### src/rtl/muldiv_unit.sv
// muldiv_unit: iterative signed multiply / divide engine.
// Multiply is shift-add on magnitudes (LSB first); divide is restoring (MSB first).
// Signs are latched at start and applied once in FIX, so the outputs only update there.
// Optional build macro MULDIV_EARLY_EXIT_EN: the multiply ends once the remaining
// multiplier bits are all zero (at least one iteration). Divide is unaffected.
module muldiv_unit #(
  parameter int unsigned WIDTH = 16
) (
  input  logic               clk,
  input  logic               rst_n,
  input  logic               mul_start,
  input  logic               div_start,
  input  logic [WIDTH-1:0]   mul_input_a,
  input  logic [WIDTH-1:0]   mul_input_b,
  input  logic [WIDTH-1:0]   div_dividend,
  input  logic [WIDTH-1:0]   div_divisor,
  output logic               busy,
  output logic               mul_done,
  output logic [2*WIDTH-1:0] mul_product,
  output logic               div_done,
  output logic [WIDTH-1:0]   div_quotient,
  output logic [WIDTH-1:0]   div_remainder,
  output logic               div_by_zero
);

  localparam int unsigned CntW = $clog2(WIDTH) + 1;
  localparam logic [CntW-1:0] LastIter = CntW'(WIDTH - 1);

  typedef enum logic [1:0] {StIdle, StMul, StDiv, StFix} state_e;

  state_e               state_q, state_d;
  logic [CntW-1:0]      cnt_q, cnt_d;
  logic                 is_mul_q, is_mul_d;
  logic                 sign_q, sign_d;      // product / quotient sign
  logic                 rsign_q, rsign_d;    // remainder sign (dividend sign)
  logic                 dz_q, dz_d;          // divisor was zero
  logic [2*WIDTH-1:0]   acc_q, acc_d;
  logic [2*WIDTH-1:0]   mcand_q, mcand_d;
  logic [WIDTH-1:0]     mplier_q, mplier_d;
  logic [WIDTH-1:0]     rem_q, rem_d;
  logic [WIDTH-1:0]     quo_q, quo_d;        // dividend shifts out, quotient shifts in
  logic [WIDTH:0]       dsor_q, dsor_d;
  logic [2*WIDTH-1:0]   prod_q, prod_d;
  logic [WIDTH-1:0]     quot_q, quot_d;
  logic [WIDTH-1:0]     remo_q, remo_d;
  logic                 mul_done_q, mul_done_d;
  logic                 div_done_q, div_done_d;
  logic                 dbz_q, dbz_d;
  logic [WIDTH:0]       div_trial;
  logic [WIDTH-1:0]     mplier_shift;

  // Unsigned magnitude; W bits hold 2^(W-1) exactly, so -2^(W-1) loses nothing.
  function automatic logic [WIDTH-1:0] mag(input logic [WIDTH-1:0] x);
    return x[WIDTH-1] ? (~x + 1'b1) : x;
  endfunction

  assign div_trial    = {rem_q, quo_q[WIDTH-1]};
  assign mplier_shift = mplier_q >> 1;

  // Next-state: operand capture, one iteration per clock, sign fix-up in FIX.
  always_comb begin
    state_d    = state_q;
    cnt_d      = cnt_q;
    is_mul_d   = is_mul_q;
    sign_d     = sign_q;
    rsign_d    = rsign_q;
    dz_d       = dz_q;
    acc_d      = acc_q;
    mcand_d    = mcand_q;
    mplier_d   = mplier_q;
    rem_d      = rem_q;
    quo_d      = quo_q;
    dsor_d     = dsor_q;
    prod_d     = prod_q;
    quot_d     = quot_q;
    remo_d     = remo_q;
    mul_done_d = 1'b0;
    div_done_d = 1'b0;
    dbz_d      = dbz_q;
    unique case (state_q)
      StIdle: begin
        if (mul_start) begin
          sign_d   = mul_input_a[WIDTH-1] ^ mul_input_b[WIDTH-1];
          mcand_d  = {{WIDTH{1'b0}}, mag(mul_input_a)};
          mplier_d = mag(mul_input_b);
          acc_d    = '0;
          cnt_d    = '0;
          is_mul_d = 1'b1;
          dbz_d    = 1'b0;
          state_d  = StMul;
        end else if (div_start) begin
          sign_d   = div_dividend[WIDTH-1] ^ div_divisor[WIDTH-1];
          rsign_d  = div_dividend[WIDTH-1];
          quo_d    = mag(div_dividend);
          rem_d    = '0;
          dsor_d   = {1'b0, mag(div_divisor)};
          dz_d     = (div_divisor == '0);
          cnt_d    = '0;
          is_mul_d = 1'b0;
          dbz_d    = 1'b0;
          state_d  = StDiv;
        end
      end
      StMul: begin
        if (mplier_q[0]) acc_d = acc_q + mcand_q;
        mcand_d  = mcand_q << 1;
        mplier_d = mplier_shift;
        cnt_d    = cnt_q + 1'b1;
        if (cnt_q == LastIter) begin
          state_d = StFix;
        end
`ifdef MULDIV_EARLY_EXIT_EN
        else if (mplier_shift == '0) begin
          state_d = StFix;
        end
`endif
      end
      StDiv: begin
        // Divisor 0 always "fits": quotient bits go to all ones, remainder to the dividend.
        if (div_trial >= dsor_q) begin
          rem_d = WIDTH'(div_trial - dsor_q);
          quo_d = {quo_q[WIDTH-2:0], 1'b1};
        end else begin
          rem_d = div_trial[WIDTH-1:0];
          quo_d = {quo_q[WIDTH-2:0], 1'b0};
        end
        cnt_d = cnt_q + 1'b1;
        if (cnt_q == LastIter) state_d = StFix;
      end
      StFix: begin
        if (is_mul_q) begin
          prod_d     = sign_q ? (~acc_q + 1'b1) : acc_q;
          mul_done_d = 1'b1;
        end else begin
          quot_d     = dz_q ? '1 : (sign_q ? (~quo_q + 1'b1) : quo_q);
          remo_d     = rsign_q ? (~rem_q + 1'b1) : rem_q;
          div_done_d = 1'b1;
          dbz_d      = dz_q;
        end
        cnt_d   = '0;
        state_d = StIdle;
      end
      default: state_d = StIdle;
    endcase
  end

  // State and datapath registers, cleared asynchronously.
  always_ff @(posedge clk or negedge rst_n) begin
    if (!rst_n) begin
      state_q    <= StIdle;
      cnt_q      <= '0;
      is_mul_q   <= 1'b0;
      sign_q     <= 1'b0;
      rsign_q    <= 1'b0;
      dz_q       <= 1'b0;
      acc_q      <= '0;
      mcand_q    <= '0;
      mplier_q   <= '0;
      rem_q      <= '0;
      quo_q      <= '0;
      dsor_q     <= '0;
      prod_q     <= '0;
      quot_q     <= '0;
      remo_q     <= '0;
      mul_done_q <= 1'b0;
      div_done_q <= 1'b0;
      dbz_q      <= 1'b0;
    end else begin
      state_q    <= state_d;
      cnt_q      <= cnt_d;
      is_mul_q   <= is_mul_d;
      sign_q     <= sign_d;
      rsign_q    <= rsign_d;
      dz_q       <= dz_d;
      acc_q      <= acc_d;
      mcand_q    <= mcand_d;
      mplier_q   <= mplier_d;
      rem_q      <= rem_d;
      quo_q      <= quo_d;
      dsor_q     <= dsor_d;
      prod_q     <= prod_d;
      quot_q     <= quot_d;
      remo_q     <= remo_d;
      mul_done_q <= mul_done_d;
      div_done_q <= div_done_d;
      dbz_q      <= dbz_d;
    end
  end

  assign busy          = (state_q != StIdle);
  assign mul_done      = mul_done_q;
  assign mul_product   = prod_q;
  assign div_done      = div_done_q;
  assign div_quotient  = quot_q;
  assign div_remainder = remo_q;
  assign div_by_zero   = dbz_q;

endmodule

### config.mk
export PLATFORM = asap7
export DESIGN_NAME = muldiv_unit
export DESIGN_NICKNAME = d
export VERILOG_FILES = /design/src/rtl/muldiv_unit.sv
export SDC_FILE = /design/constraint.sdc
export NUM_CORES = 1
export LEC_CHECK = 0
export ABC_AREA = 1
export BUFFER_PORTS_ARGS = -buffer_cell BUFx2_ASAP7_75t_R
export CAP_MARGIN = 20
export CELL_PAD_IN_SITES_DETAIL_PLACEMENT = 1
export CELL_PAD_IN_SITES_GLOBAL_PLACEMENT = 1
export CORE_AREA = 1.5 1.5 22.9 25.2
export CORNER = BC
export CTS_CLUSTER_DIAMETER = 10
export DETAILED_ROUTE_END_ITERATION = 16
export DIE_AREA = 0 0 24.4 26.7
export GPL_ROUTABILITY_DRIVEN = 0
export HOLD_SLACK_MARGIN = 15.0
export PLACE_DENSITY = 0.92
export SYNTH_ARGS = -nofsm -noshare
export SYNTH_HDL_FRONTEND = slang
export SYNTH_SLANG_ARGS = --single-unit
### constraint.sdc
# times in ps, capacitances in fF
create_clock -name clk -period 308 [get_ports clk]
set_input_delay 15.4 -clock clk [delete_from_list [all_inputs] [get_ports clk]]
set_output_delay 15.4 -clock clk [all_outputs]
set_load 1 [all_outputs]
* Yosys cells after proc, flatten, opt, wreduce, memory -nomap -nowiden
Cells that the tools add are included.
** Cells by class
- $add $sub $neg :: 10
- Order comparisons :: 1
- Equality and inequality tests :: 11
- Multiplexer cells :: 41
- Bitwise operators :: 11
- Reduce and logical (&&, ||, !) cells :: 17
** Operators by type and width (number)
- 16-bit two-way mux :: 13
- 32-bit two-way mux :: 4
- 32-bit one-hot mux with 2 select lines :: 2
- 16-bit by 1-bit adder with 16-bit output (second input constant) :: 6
- 16-bit NOT :: 6
- 16-bit one-hot mux with 2 select lines :: 3
- 32-bit by 1-bit adder with 32-bit output (second input constant) :: 1
- 32-bit adder :: 1
- 32-bit NOT :: 1
- 17-bit by 16-bit greater-or-equal comparator with 1-bit output :: 1
- 16-bit zero test :: 1
- 16-bit subtractor :: 1
- 5-bit one-hot mux with 3 select lines :: 1
- 3-bit AND reduction :: 4
- 1-bit two-way mux :: 11
- 5-bit two-way mux :: 2
- 2-bit != test (second input constant) :: 5
- 2-bit AND reduction :: 5
- 2-bit nonzero test :: 5
- 2-bit two-way mux :: 3
- 2-bit one-hot mux with 3 select lines :: 1
- 5-bit by 1-bit adder with 5-bit output (second input constant) :: 1
- 5-bit by 4-bit == test with 1-bit output (second input constant) :: 1
- 2-bit == test (second input constant) :: 2
- 8 further kinds :: 10
** Word-level totals
- Flip-flop bits (word level) :: 206
- Bits of input ports :: 68
- Output and inout port bits :: 68
- Word-level logic and storage cells :: 109

* Depth between registers and ports, before layout
Gate-level depths: netlist of the first run.
- Word-level depth :: 6
- Depth in mapped cells :: 13
- Depth with buffers taken out :: 12

* Least setup slack after synthesis of the first run
OpenSTA, ideal clock, no wires.
- Kind :: flip-flop to flip-flop
- From :: register acc_q[0]
- To :: register prod_q[26] (netlist: mul_product[26])
- Library setup time :: 14.8 ps
- Arrival time :: 210.6 ps
- Required time :: 293.2 ps
- Slack :: 82.7 ps
- Stages on the path, launching flop included :: 9
- Buffers on the path :: 0
- Clock period less this slack :: 225.3 ps
- Path through :: DFFASRHQNx1 -> NAND2x1 -> NOR3x2 -> NAND3x2 -> NOR2x2 -> NAND3x1 -> AOI21x1 -> XOR2x2 -> AO21x1
** On the way
- Word-level cells in the longest chain between the ends :: 3
** RTL lines
- from (decl) :: RTL line 37 : logic [2*WIDTH-1:0] acc_q, acc_d;
- from (signal assigned) :: RTL line 156 : acc_q <= '0;
- from (signal assigned) :: RTL line 175 : acc_q <= acc_d;
- 32-bit NOT :: RTL line 132 : prod_d = sign_q ? (~acc_q + 1'b1) : acc_q;
- 32-bit by 1-bit adder with 32-bit output :: RTL line 132
- 32-bit two-way mux :: RTL line 132
- to (signal assigned) :: RTL line 181 : prod_q <= prod_d;
- to (decl) :: RTL line 43 : logic [2*WIDTH-1:0] prod_q, prod_d;
Every way passes these cells.
A chain may end at the register's enable or synchronous reset.

* Final worst setup path of the first run
- From :: register state_q[1]
- To :: register mcand_q[15]
** On the way
- Word-level cells in the longest chain between the ends :: 3
- Elaborated cells on any way between the ends :: 6
- Those cells by class :: eq/ne (2); mux (1); reduce/logical (3)
** RTL lines
- from (decl) :: RTL line 31 : state_e state_q, state_d;
- from (signal assigned) :: RTL line 150 : state_q <= StIdle;
- from (signal assigned) :: RTL line 169 : state_q <= state_d;
- 2-bit by 1-bit == test with 1-bit output / 2-bit zero test (equally long branches) :: RTL line 80 : unique case (state_q)
- 2-bit nonzero test (no source line) / 2-bit != test (equally long branches)
- 2-bit AND reduction (no source line)
- to (signal assigned) :: RTL line 176 : mcand_q <= mcand_d;
- to (decl) :: RTL line 38 : logic [2*WIDTH-1:0] mcand_q, mcand_d;
Several ways; a longest one is shown, not always the timed one.

==> impl_metrics.csv, run 1 <==
group,metric,value,unit
timing,setup_viol,0,
global_routing,grt_usage,0.128,
routing,ant_nets,0,
critical_path,path_max_fanout,32,
timing,maxSlewViolCount,0,
yosys,synthTopCellsByArea,"DFFASRHQNx1, NOR2x1, XOR2x2",
global_routing,grt-ovfl-total,0,
clock_tree,cts-root-buf,"BUFx8",
yosys,synth.avg_cell_area,0.125,µm²
routing,drc,0,
clock_tree,clk_pin_slew,20,ps
clock_tree,cts_resized,0,
yosys,synth_cells,1940,
layout,antennaDiodeCount,0,
place,place_ws,53.2,ps
yosys,synthArstFlopShare,1.00,
yosys,yosysUniqueCellTypes,45,
layout,syn_to_final_growth,18.1,%
routing,avgRoutedWirePerCell,2.61,µm
layout,nets,2563,
power_and_ir_drop,p_leak,0.154,µW
yosys,ys_ff_latch,206,
yosys,netlist_area,243,µm²
critical_path,worst_setup_path_end_kind,"flip-flop",
run_status,status,"finished clean",
die,die_w,24.4,µm
yosys,yosysTopAreaCell,"DFFASRHQNx1",
timing,hold_ws,16.0,ps
layout,utilization,0.572,
yosys,ys_seq_area_frac,0.321,
routing,vias,19700,
global_routing,grt_pass1_vias,19100,
routing,drt_iter0_drc,375,
place,dp_hpwl,4.46,mm
die,fp-row-count,87,
critical_path,path_cells,"INVx2 > NOR2x2 > BUFx3 > NOR2x1 > BUFx2 > AND3x1 > BUFx2 > NAND2x1 > BUFx2 > AOI22x1 > BUFx2",
timing,max_freq,3600,MHz
critical_path,cpPeakStageDelay,65,ps
critical_path,slowest_stage,"DFFASRHQNx1",
clock_tree,clock_sinks,206,
die,start_util,0.484,
die,die_area,651,µm²
clock_tree,clk_latency,68,ps
routing,m2_length,2.24,mm
yosys,yosysMostFrequentCell,"INVx1",
layout,final.fill_count,3754,
routing,routed_wl,6.97,mm
yosys,ys_top_cells_by_count,"INVx1, NOR2x1, DFFASRHQNx1",
timing,hold_viol,0,
yosys,yosys.area.top_type_share,0.321,
routing,drt_pass1_iterations,3,
timing,tightestPinTransition,168,ps
hold_path,hold_path_class,"input pin to flip-flop",
place,io_buffers,135,
clock_tree,cts_tree,"built",
routing,wl_m3,3.87,mm
critical_path,cp.required,360,ps
die,die_h,26.7,µm
yosys,ys_warn_count,1,
timing,fin_crit_sh,0.902,
critical_path,worstSetupStartpointType,"flip-flop",
critical_path,cpMostUsedCell,"BUFx2",
routing,routed_via_density,7.35,
global_routing,grt_max_degree,46,
power_and_ir_drop,pwr_density_cell,30300,nW/µm²
clock_tree,clock_path_buffers,3,
clock_tree,cts_made_buffers,14,
critical_path,crit_arrival,330,ps
global_routing,grt_pass1_wl,10.7,mm
timing,fin_tns_setup,0,ps
critical_path,critical_path_class,"flip-flop to flip-flop",
yosys,synth_ff_type,"DFFASRHQNx1",
routing,wl_m4,627,µm
die,core-area,502,µm²
power_and_ir_drop,peakVddDrop,10.4,mV
power_and_ir_drop,finalPower,8700,µW
die,pin_count,136,
timing,setup_slack,30.1,ps
timing,skew,8.78,ps
job,maxCapViolations,0,
layout,drive_above_1_share,0.295,
clock_tree,ctsHtreeMaxLevel,1,
timing,period_minus_slack,278,ps
timing,slew_headroom,0.476,
timing,rsz0062_at_grt,"no",
==> cells in the final DEF (no fill, tap or decap), types with 8 or more instances in the layout <==
master / netlist / layout
DFFASRHQNx1: 206 / 206
BUFx3: 10 / 24
BUFx2: 58 / 376
AOI21x1: 110 / 110
NAND3x1: 16 / 16
AND2x2: 63 / 63
MAJx2: 16 / 16
AND3x1: 34 / 34
NOR3x1: 17 / 17
XOR2x2: 105 / 105
AO22x1: 18 / 18
AO21x1: 164 / 164
XNOR2x2: 49 / 49
OAI21x1: 144 / 144
INVx2: 14 / 14
TIEHIx1: 1 / 206
OAI22x1: 15 / 15
OA21x2: 29 / 29
NAND2x1: 186 / 186
BUFx16f: 0 / 12
OA211x2: 8 / 8
NOR2x1: 235 / 235
INVx1: 332 / 332
AOI22x1: 22 / 22
AO32x1: 25 / 25
==> critical path: cells and delay by family, from the launching register on <==
kind            cells  cell delay, ps
compound gates      1              10
buf+inv             6             136
flops               1              65
simple gates        4              51
==> layout make-up <==
class / count / area, µm² / share of cell area
repair buffers: 407 / 30.6 / 0.106
clock inverters: 5 / 0.787 / 0.00274
multi-input cells: 1310 / 144 / 0.499
inverters: 348 / 15.5 / 0.0539
flip-flops and latches: 206 / 78.1 / 0.272
well taps: 174 / 5.07 / 0.0177
tie cells: 206 / 9.01 / 0.0314
clock buffers: 18 / 4.86 / 0.0169
==> repair_timing <==
item	CTS	global route
setup buffers	0	0
endpoints found under the hold margin	147	6
hold buffers	238	3
==> kinds of logic after synthesis <==
group,count (synthesis),synth area share
AOI/OAI and AO/OA,545,0.247
xor gates and xnor gates,160,0.106
adders and majority gates,18,0.0103
buffers and inverters,423,0.0892
DFF,206,0.321
other,1,0.000180
and+or+nand+nor,587,0.227
==> report_power, final <==
part           switching, µW  internal, µW  leakage [µW]
sequential               567          1540        0.0229
combinational           3160          2570         0.126
clock                    408           455       0.00532
total                   4130          4570         0.154
==> path summary, 6_finish.rpt <==
path,startpoint,to,slack [ps],cells after the start
max,state_q[1],mcand_q[15],30,11
min,mul_input_b[0],mplier_q[0],16,6
min in group asynchronous,rst_n,div_remainder[11],24,6
max in group asynchronous,rst_n,mcand_q[8],218,6
min reg2reg,mplier_q[5],mplier_q[5],39,1
max reg2reg,state_q[1],mcand_q[15],30,11
==> registers in the layout (all words and copies together) (netlist names), 5 cells and up <==
name	flops
rem_q	16
div_quotient	16
dsor_q	16
cnt_q	5
mcand_q	32
acc_q	32
div_remainder	16
mul_product	32
mplier_q	16
quo_q	16
==> routing by layer <==
metal | up-vias | part of all wire | GRT usage
M1 | 7082 | - | -
M2 | 11100 | 0.32 | 0.263
M3 | 1318 | 0.55 | 0.300
M4 | 188 | 0.090 | 0.0242
M5 | 0 | 0.034 | 0.0285
M6 | 0 | 0 | 0
M7 | - | 0 | 0
==> per-stage QoR <==
step,cell area [µm²],cells
after floorplan,252,2145
after global placement,264,2410
after detailed placement,264,2410
after CTS,287,2671
after global routing,287,2674
final,287,2674
No activity file was read; power rests on OpenSTA's default activity.
==> run 2, diff against run 1 <==
==> config.mk (replaced) <==
export PLATFORM = asap7
export DESIGN_NAME = muldiv_unit
export DESIGN_NICKNAME = d
export VERILOG_FILES = /design/src/rtl/muldiv_unit.sv
export SDC_FILE = /design/constraint.sdc
export NUM_CORES = 1
export LEC_CHECK = 0
export BUFFER_PORTS_ARGS = -buffer_cell BUFx2_ASAP7_75t_R
export CAP_MARGIN = 20
export CELL_PAD_IN_SITES_DETAIL_PLACEMENT = 1
export CELL_PAD_IN_SITES_GLOBAL_PLACEMENT = 1
export CORE_AREA = 1.5 1.5 21.7 24
export CORNER = BC
export CTS_CLUSTER_DIAMETER = 10
export DETAILED_ROUTE_END_ITERATION = 16
export DIE_AREA = 0 0 23.2 25.5
export GPL_ROUTABILITY_DRIVEN = 0
export HOLD_SLACK_MARGIN = 15.0
export PLACE_DENSITY = 0.93
export SYNTH_ARGS = -nofsm -noshare
export SYNTH_HDL_FRONTEND = slang
export SYNTH_SLANG_ARGS = --single-unit
==> constraint.sdc (replaced) <==
# times in ps, capacitances in fF
create_clock -name clk -period 308 [get_ports clk]
set_input_delay 61.6 -clock clk [delete_from_list [all_inputs] [get_ports clk]]
set_output_delay 61.6 -clock clk [all_outputs]
set_load 1 [all_outputs]
==> run 2 against run 1 <==
The flow now finishes with violations (setup timing); final cell count fell by 20%; maximum frequency is 16% lower; register-to-register slack lost 52 ps; via count down 17%; sequential cell count is the same; clock power down 6.6%; design area down 12%; synthesized area down 8.7%; critical path type unchanged; clock skew decreased by 0.92 ps; worst hold slack improved by 1.2 ps; core utilization fell by 0.43 points; clock-buffer cell count is the same.
==> impl_metrics.csv, run 2 <==
group,metric,value,unit
run_status,status,"finished, violations left",
run_status,violations,"setup timing",
place,place_area,246,µm²
critical_path,slowest_stage,"DFFASRHQNx1",
layout,post-route-cell-area,253,µm²
die,start_util,0.498,
timing,period_minus_slack,329,ps
critical_path,critical_path_class,"flip-flop to flip-flop",
die,pin_count,136,
power_and_ir_drop,pwr-share-clk,0.102,
yosys,yosysMostFrequentCell,"DFFASRHQNx1",
yosys,netlist_area,222,µm²
clock_tree,cts-root-buf,"BUFx8",
critical_path,cp_num_buf_inv,1,
clock_tree,clock_sinks,206,
timing,max_freq,3040,MHz
hold_path,hold_path_class,"input pin to async pin",
clock_tree,ctsHtreeMaxLevel,1,
yosys,yosys.area.top_type_share,0.352,
critical_path,regToRegSetupSlack,-21,ps
routing,vias,16200,
critical_path,worst_setup_path_end_kind,"flip-flop",
timing,setup_slack,-21.5,ps
routing,drc,0,
layout,final.fill_count,3158,
die,die_area,592,µm²
power_and_ir_drop,p_sw,3260,µW
global_routing,grt_pass1_vias,15400,
critical_path,crit_family,"compound AO/OA/AOI/OAI gates",
die,die_h,25.5,µm
critical_path,worstSetupStartpointType,"flip-flop",
power_and_ir_drop,switching_share,0.412,
power_and_ir_drop,internal-power,4650,µW
global_routing,grt_max_degree,70,
timing,tightestPinTransition,152,ps
yosys,yosysUniqueCellTypes,51,
die,die_w,23.2,µm
critical_path,path_cells,"INVx1 > AND2x2 > FAx1 > NOR2x1 > AO221x1 > OA211x2 > OA21x2 > OA31x2 > AND4x1 > NOR3x1 > XNOR2x2 > OR3x1 > AO32x1",
layout,layout_common_cells,"DFFASRHQNx1, TIEHIx1, INVx1, AO21x1, BUFx2",
yosys,synthTopCellsByArea,"DFFASRHQNx1, XNOR2x2, AO21x1",
clock_tree,cts_tree,"built",
timing,setup_viol,4,
layout,nets,2031,
layout,antennaDiodeCount,0,
die,core-area,446,µm²
clock_tree,clk_latency,65,ps
layout,syn_to_final_growth,14.0,%
routing,routed_via_density,7.62,
layout,drive_above_1_share,0.413,
global_routing,grt_usage,0.103,
critical_path,cp.required,365,ps
timing,slew_headroom,0.526,
critical_path,crit_arrival,387,ps
power_and_ir_drop,p_leak,0.146,µW
clock_tree,cts_made_buffers,13,
routing,drt_pass1_iterations,4,
yosys,synthArstFlopShare,1.00,
clock_tree,clock_path_buffers,3,
power_and_ir_drop,combPwrFrac,0.645,
die,fp-row-count,82,
layout,utilization,0.568,
power_and_ir_drop,pwr-share-seq,0.253,
yosys,ys_top_cells_by_count,"DFFASRHQNx1, INVx1, AO21x1",
yosys,synth_ff_type,"DFFASRHQNx1",
critical_path,cpPeakStageDelay,45,ps
routing,drt_iter0_drc,340,
power_and_ir_drop,peakVddDrop,9.09,mV
routing,ant_nets,0,
power_and_ir_drop,pwr_density_cell,31300,nW/µm²
routing,avgRoutedWirePerCell,2.49,µm
yosys,ys_seq_area_frac,0.352,
job,maxCapViolations,0,
yosys,synth.avg_cell_area,0.139,µm²
place,io_buffers,135,
clock_tree,clk_pin_slew,19,ps
yosys,synth_cells,1598,
yosys,yosysTopAreaCell,"DFFASRHQNx1",
timing,hold_viol,0,
critical_path,path_max_fanout,5,
critical_path,crit_path_start,"dsor_q[0]",
timing,skew,7.86,ps
place,dp_hpwl,3.99,mm
timing,rsz0062_at_grt,"yes",
yosys,ys_warn_count,1,
routing,routed_wl,5.31,mm
timing,maxSlewViolCount,0,
global_routing,grt-ovfl-total,0,
yosys,ys_ff_latch,206,
global_routing,grt_pass1_wl,8.09,mm
timing,fin_crit_sh,1.07,
critical_path,timing.rr.start,"dsor_q[0]",
## run 2: through the flow
stage / TNS [ps] / cells / hold slack [ps] / total power, µW / setup WS (ps)
6_report: -54.0 / 2131 / 17.1 / 7920 / -21.5
5_1_grt: -103 / 2131 / 15.6 / 8170 / -30.3
4_1_cts: -26.8 / 2123 / 15.3 / 7850 / -14.7
3_5_place_dp: -21.7 / 2097 / 37.6 / 7030 / -8.38
3_3_place_gp: -0.962 / 2097 / 37.8 / 6900 / -0.962
2_1_floorplan: -6.54 / 1803 / 36.3 / 6360 / -4.98
## run 2: power by group through the flow
| stage | Clock (µW) | Combinational, µW | Sequential, µW |
|---|---|---|---|
| 6_report | 806 | 5110 | 2000 |
| 2_1_floorplan | 0 | 4490 | 1860 |
| 3_5_place_dp | 0 | 5000 | 2020 |
| 5_1_grt | 837 | 5310 | 2030 |
| 4_1_cts | 811 | 5040 | 2000 |
| 3_3_place_gp | 0 | 4900 | 2000 |
## run 2: final timing paths
kind,end,depth (start not counted)
min in group clk,dsor_q[7],4
worst max-delay path,rem_q[14],13
max in group asynchronous,acc_q[14],2
worst min-delay path,rsign_q,1
worst min register to register,div_quotient[8],1
worst max register to register,rem_q[14],13
## run 2: layout make-up
| class | instances | area [µm²] | share of cell area |
|---|---|---|---|
| Tie cell | 206 | 9.01 | 0.0356 |
| Clock inverter | 3 | 0.816 | 0.00322 |
| Clock buffer | 18 | 4.62 | 0.0183 |
| Timing Repair Buffer | 272 | 22.5 | 0.0887 |
| Multi-Input combinational cell | 1101 | 126 | 0.499 |
| Tap cell | 164 | 4.78 | 0.0189 |
| Inverter | 161 | 7.04 | 0.0278 |
| Sequential cell | 206 | 78.1 | 0.308 |
## run 2: repair_timing
action                                  4_1_cts  5_1_grt
endpoints found under the setup margin        4       20
hold buffers                                  2        0
hold endpoints to repair                      4        0
setup buffers                                 3        7
gates cloned                                  0        2
pin swaps                                     2       10
resized for setup                             1       14
## run 2: worst register-to-register path, delay by kind of cell, from the launching register on
kind / cells / stage delay (ps)
adder cells (fa/ha/maj): 1 / 36
flip-flops: 1 / 45
buffers and inverters: 1 / 10
AND/OR/NAND/NOR: 5 / 84
AO/OA/AOI/OAI: 5 / 118
XOR/XNOR: 1 / 27
## run 2: logic make-up after synthesis
kind of cell,share of synthesized area
flip-flops,0.352
adder cells (fa/ha/maj),0.0302
XOR/XNOR,0.130
buffers and inverters,0.0807
AO/OA/AOI/OAI,0.248
other,0.000197
AND/OR/NAND/NOR,0.159
## run 2: metal layers
| layer | wire, µm | vias to the layer above | track usage | part of all wire |
|---|---|---|---|---|
| M7 | 0 | - | 0 | 0 |
| M6 | 0 | 0 | 0 | 0 |
| M5 | 117 | 0 | 0.0145 | 0.022 |
| M4 | 571 | 112 | 0.0221 | 0.11 |
| M3 | 2790 | 973 | 0.230 | 0.53 |
| M2 | 1830 | 9210 | 0.232 | 0.34 |
| M1 | - | 5953 | - | - |
==> run 3, diff against run 2 <==
--- a/config.mk
+++ b/config.mk
@@ -5,15 +5,16 @@
 export SDC_FILE = /design/constraint.sdc
 export NUM_CORES = 1
 export LEC_CHECK = 0
-export BUFFER_PORTS_ARGS = -buffer_cell BUFx2_ASAP7_75t_R
 export CAP_MARGIN = 20
 export CELL_PAD_IN_SITES_DETAIL_PLACEMENT = 1
 export CELL_PAD_IN_SITES_GLOBAL_PLACEMENT = 1
-export CORE_AREA = 1.5 1.5 21.7 24
+export CORE_AREA = 2 2 21.7 23.8
 export CORNER = BC
+export CTS_BUF_LIST = BUFx8_ASAP7_75t_R
 export CTS_CLUSTER_DIAMETER = 10
 export DETAILED_ROUTE_END_ITERATION = 16
-export DIE_AREA = 0 0 23.2 25.5
+export DIE_AREA = 0 0 23.7 25.8
+export DONT_BUFFER_PORTS = 1
 export GPL_ROUTABILITY_DRIVEN = 0
 export HOLD_SLACK_MARGIN = 15.0
 export PLACE_DENSITY = 0.93
==> run 3 against run 2 <==
The flow still finishes with violations (setup timing); clock power grew 5.3%; worst hold slack is essentially flat; final cell count shrank 4.8%; register-to-register slack gained 9 ps; worst setup slack gained 8.6 ps; total power shrank 1.7%; sequential cell count is the same; non-clock buffer count shrank 121; clock-buffer cell count grew 14; design area shrank 3.5%; critical path type unchanged; largest power group unchanged.
==> impl_metrics.csv, run 3 (same netlist as run 2, synthesis figures left out) <==
group,metric,value,unit
run_status,status,"finished, violations left",
run_status,violations,"setup timing",
routing,routed_wl,5.19,mm
critical_path,cp_num_buf_inv,1,
hold_path,hold_path_class,"input pin to async pin",
die,die_area,611,µm²
critical_path,path_max_fanout,5,
routing,vias,15700,
critical_path,critical_path_class,"flip-flop to flip-flop",
clock_tree,clock_path_buffers,3,
clock_tree,cts_made_buffers,25,
power_and_ir_drop,internal-power,4590,µW
die,fp-row-count,80,
critical_path,slowest_stage,"DFFASRHQNx1",
power_and_ir_drop,finalPower,7780,µW
routing,drt_iter0_drc,325,
job,maxCapViolations,0,
layout,multi_input_area,126,µm²
timing,maxSlewViolCount,0,
power_and_ir_drop,pwr_density_cell,31900,nW/µm²
power_and_ir_drop,pwr-share-clk,0.109,
global_routing,grt_max_degree,172,
global_routing,grt_usage,0.0984,
critical_path,crit_arrival,369,ps
critical_path,timing.rr.start,"dsor_q[0]",
timing,max_freq,3120,MHz
power_and_ir_drop,combPwrFrac,0.625,
critical_path,path_cells,"INVx1 > AND2x2 > FAx1 > NOR2x1 > AO221x1 > OA211x2 > OA21x2 > OR2x2 > AO21x1 > XNOR2x2 > OA21x2 > XNOR2x2 > AO32x1",
clock_tree,clock_sinks,206,
critical_path,crit_path_start,"dsor_q[0]",
timing,skew,4.22,ps
timing,setup_viol,3,
critical_path,cp.required,356,ps
timing,period_minus_slack,321,ps
routing,avgRoutedWirePerCell,2.56,µm
routing,drc,0,
clock_tree,ctsHtreeMaxLevel,1,
clock_tree,clk_latency,63,ps
place,place_area,234,µm²
global_routing,grt-ovfl-total,0,
power_and_ir_drop,peakVddDrop,9.67,mV
die,pin_count,136,
layout,antennaDiodeCount,0,
power_and_ir_drop,pwr-share-seq,0.266,
clock_tree,cts-root-buf,"BUFx8",
routing,drt_pass1_iterations,4,
die,die_w,23.7,µm
routing,routed_via_density,7.76,
place,dp_hpwl,3.86,mm
die,start_util,0.525,
critical_path,worstSetupStartpointType,"flip-flop",
clock_tree,cts_tree,"built",
timing,fin_crit_sh,1.04,
timing,setup_slack,-12.8,ps
power_and_ir_drop,switching_share,0.410,
power_and_ir_drop,p_sw,3200,µW
critical_path,worst_setup_path_end_kind,"flip-flop",
die,die_h,25.8,µm
layout,drive_above_1_share,0.376,
place,io_buffers,0,
timing,slew_headroom,0.479,
timing,hold_ws,17.1,ps
timing,rsz0062_at_grt,"yes",
timing,tightestPinTransition,167,ps
clock_tree,clk_pin_slew,12,ps
global_routing,grt_pass1_wl,7.94,mm
layout,nets,1922,
critical_path,cpPeakStageDelay,42,ps
layout,layout_common_cells,"DFFASRHQNx1, TIEHIx1, INVx1, AO21x1, XNOR2x2",
critical_path,crit_family,"compound AO/OA/AOI/OAI gates",
layout,syn_to_final_growth,10.0,%
layout,post-route-cell-area,244,µm²
layout,final.fill_count,2905,
routing,ant_nets,0,
die,core-area,423,µm²
layout,regArea,78.1,µm²
global_routing,grt_pass1_vias,14900,
power_and_ir_drop,p_leak,0.139,µW
timing,hold_viol,0,
-- run 3: stage by stage --
step                      cells   util  TNS, ps  worst slack [ps]
final                      2028  0.577    -24.9             -12.8
after detailed placement   1932  0.552    -18.2             -8.90
after CTS                  2014  0.573    -21.9             -11.3
after floorplan            1803      -    -6.54             -4.98
after global placement     1932  0.552    -4.04             -2.87
after global routing       2028  0.577    -53.6             -20.4
-- run 3: worst reg2reg max path: stages (launching register included) --
cell and delay (ps):
DFFASRHQNx1 42, INVx1 10, AND2x2 19, FAx1 37, NOR2x1 14, AO221x1 27
OA211x2 29, OA21x2 19, OR2x2 18, AO21x1 16, XNOR2x2 21, OA21x2 16
XNOR2x2 20, AO32x1 18
-- run 3: final timing paths --
check / end / slack (ps) / depth (start not counted)
setup / recovery: rem_q[8] / -13 / 13
hold / removal: acc_q[17] / 17 / 2
setup reg to reg: rem_q[8] / -13 / 13
hold reg to reg: div_quotient[8] / 39 / 1
max in group asynchronous: rem_q[5] / 206 / 3
min in group clk: mplier_q[3] / 19 / 3
-- run 3: what timing repair did --
item / 4_1_cts / 5_1_grt
endpoints found under the hold margin: 196 / 0
setup endpoints to repair: 3 / 12
hold buffers: 37 / 0
setup buffers: 2 / 12
cloned: 0 / 0
pin swaps: 2 / 13
-- run 3: power groups by stage --
stage / Sequential, µW / Clock, µW / Combinational (µW)
after floorplan: 1860 / 0 / 4490
after global placement: 2070 / 0 / 4650
after detailed placement: 2090 / 0 / 4750
after CTS: 2070 / 852 / 4810
after global routing: 2100 / 890 / 5050
final: 2070 / 849 / 4860
-- run 3: final cells by class --
type,count,share of cell area
multi-input cells,1101,0.516
inverters,161,0.0289
clock inverters,11,0.00239
repair buffers,151,0.0544
tie cells,206,0.0369
flip-flops and latches,206,0.320
clock buffers,32,0.0229
well taps,160,0.0191
-- run 3: layer usage --
metal / GRT usage / routed length (µm) / vias to the layer above
M2: 0.223 / 1820 / 8960
M6: 0 / 0 / 0
M4: 0.0290 / 636 / 98
M1: - / - / 5750
M3: 0.209 / 2620 / 924
M7: 0 / 0 / -
M5: 0.0167 / 106 / 0
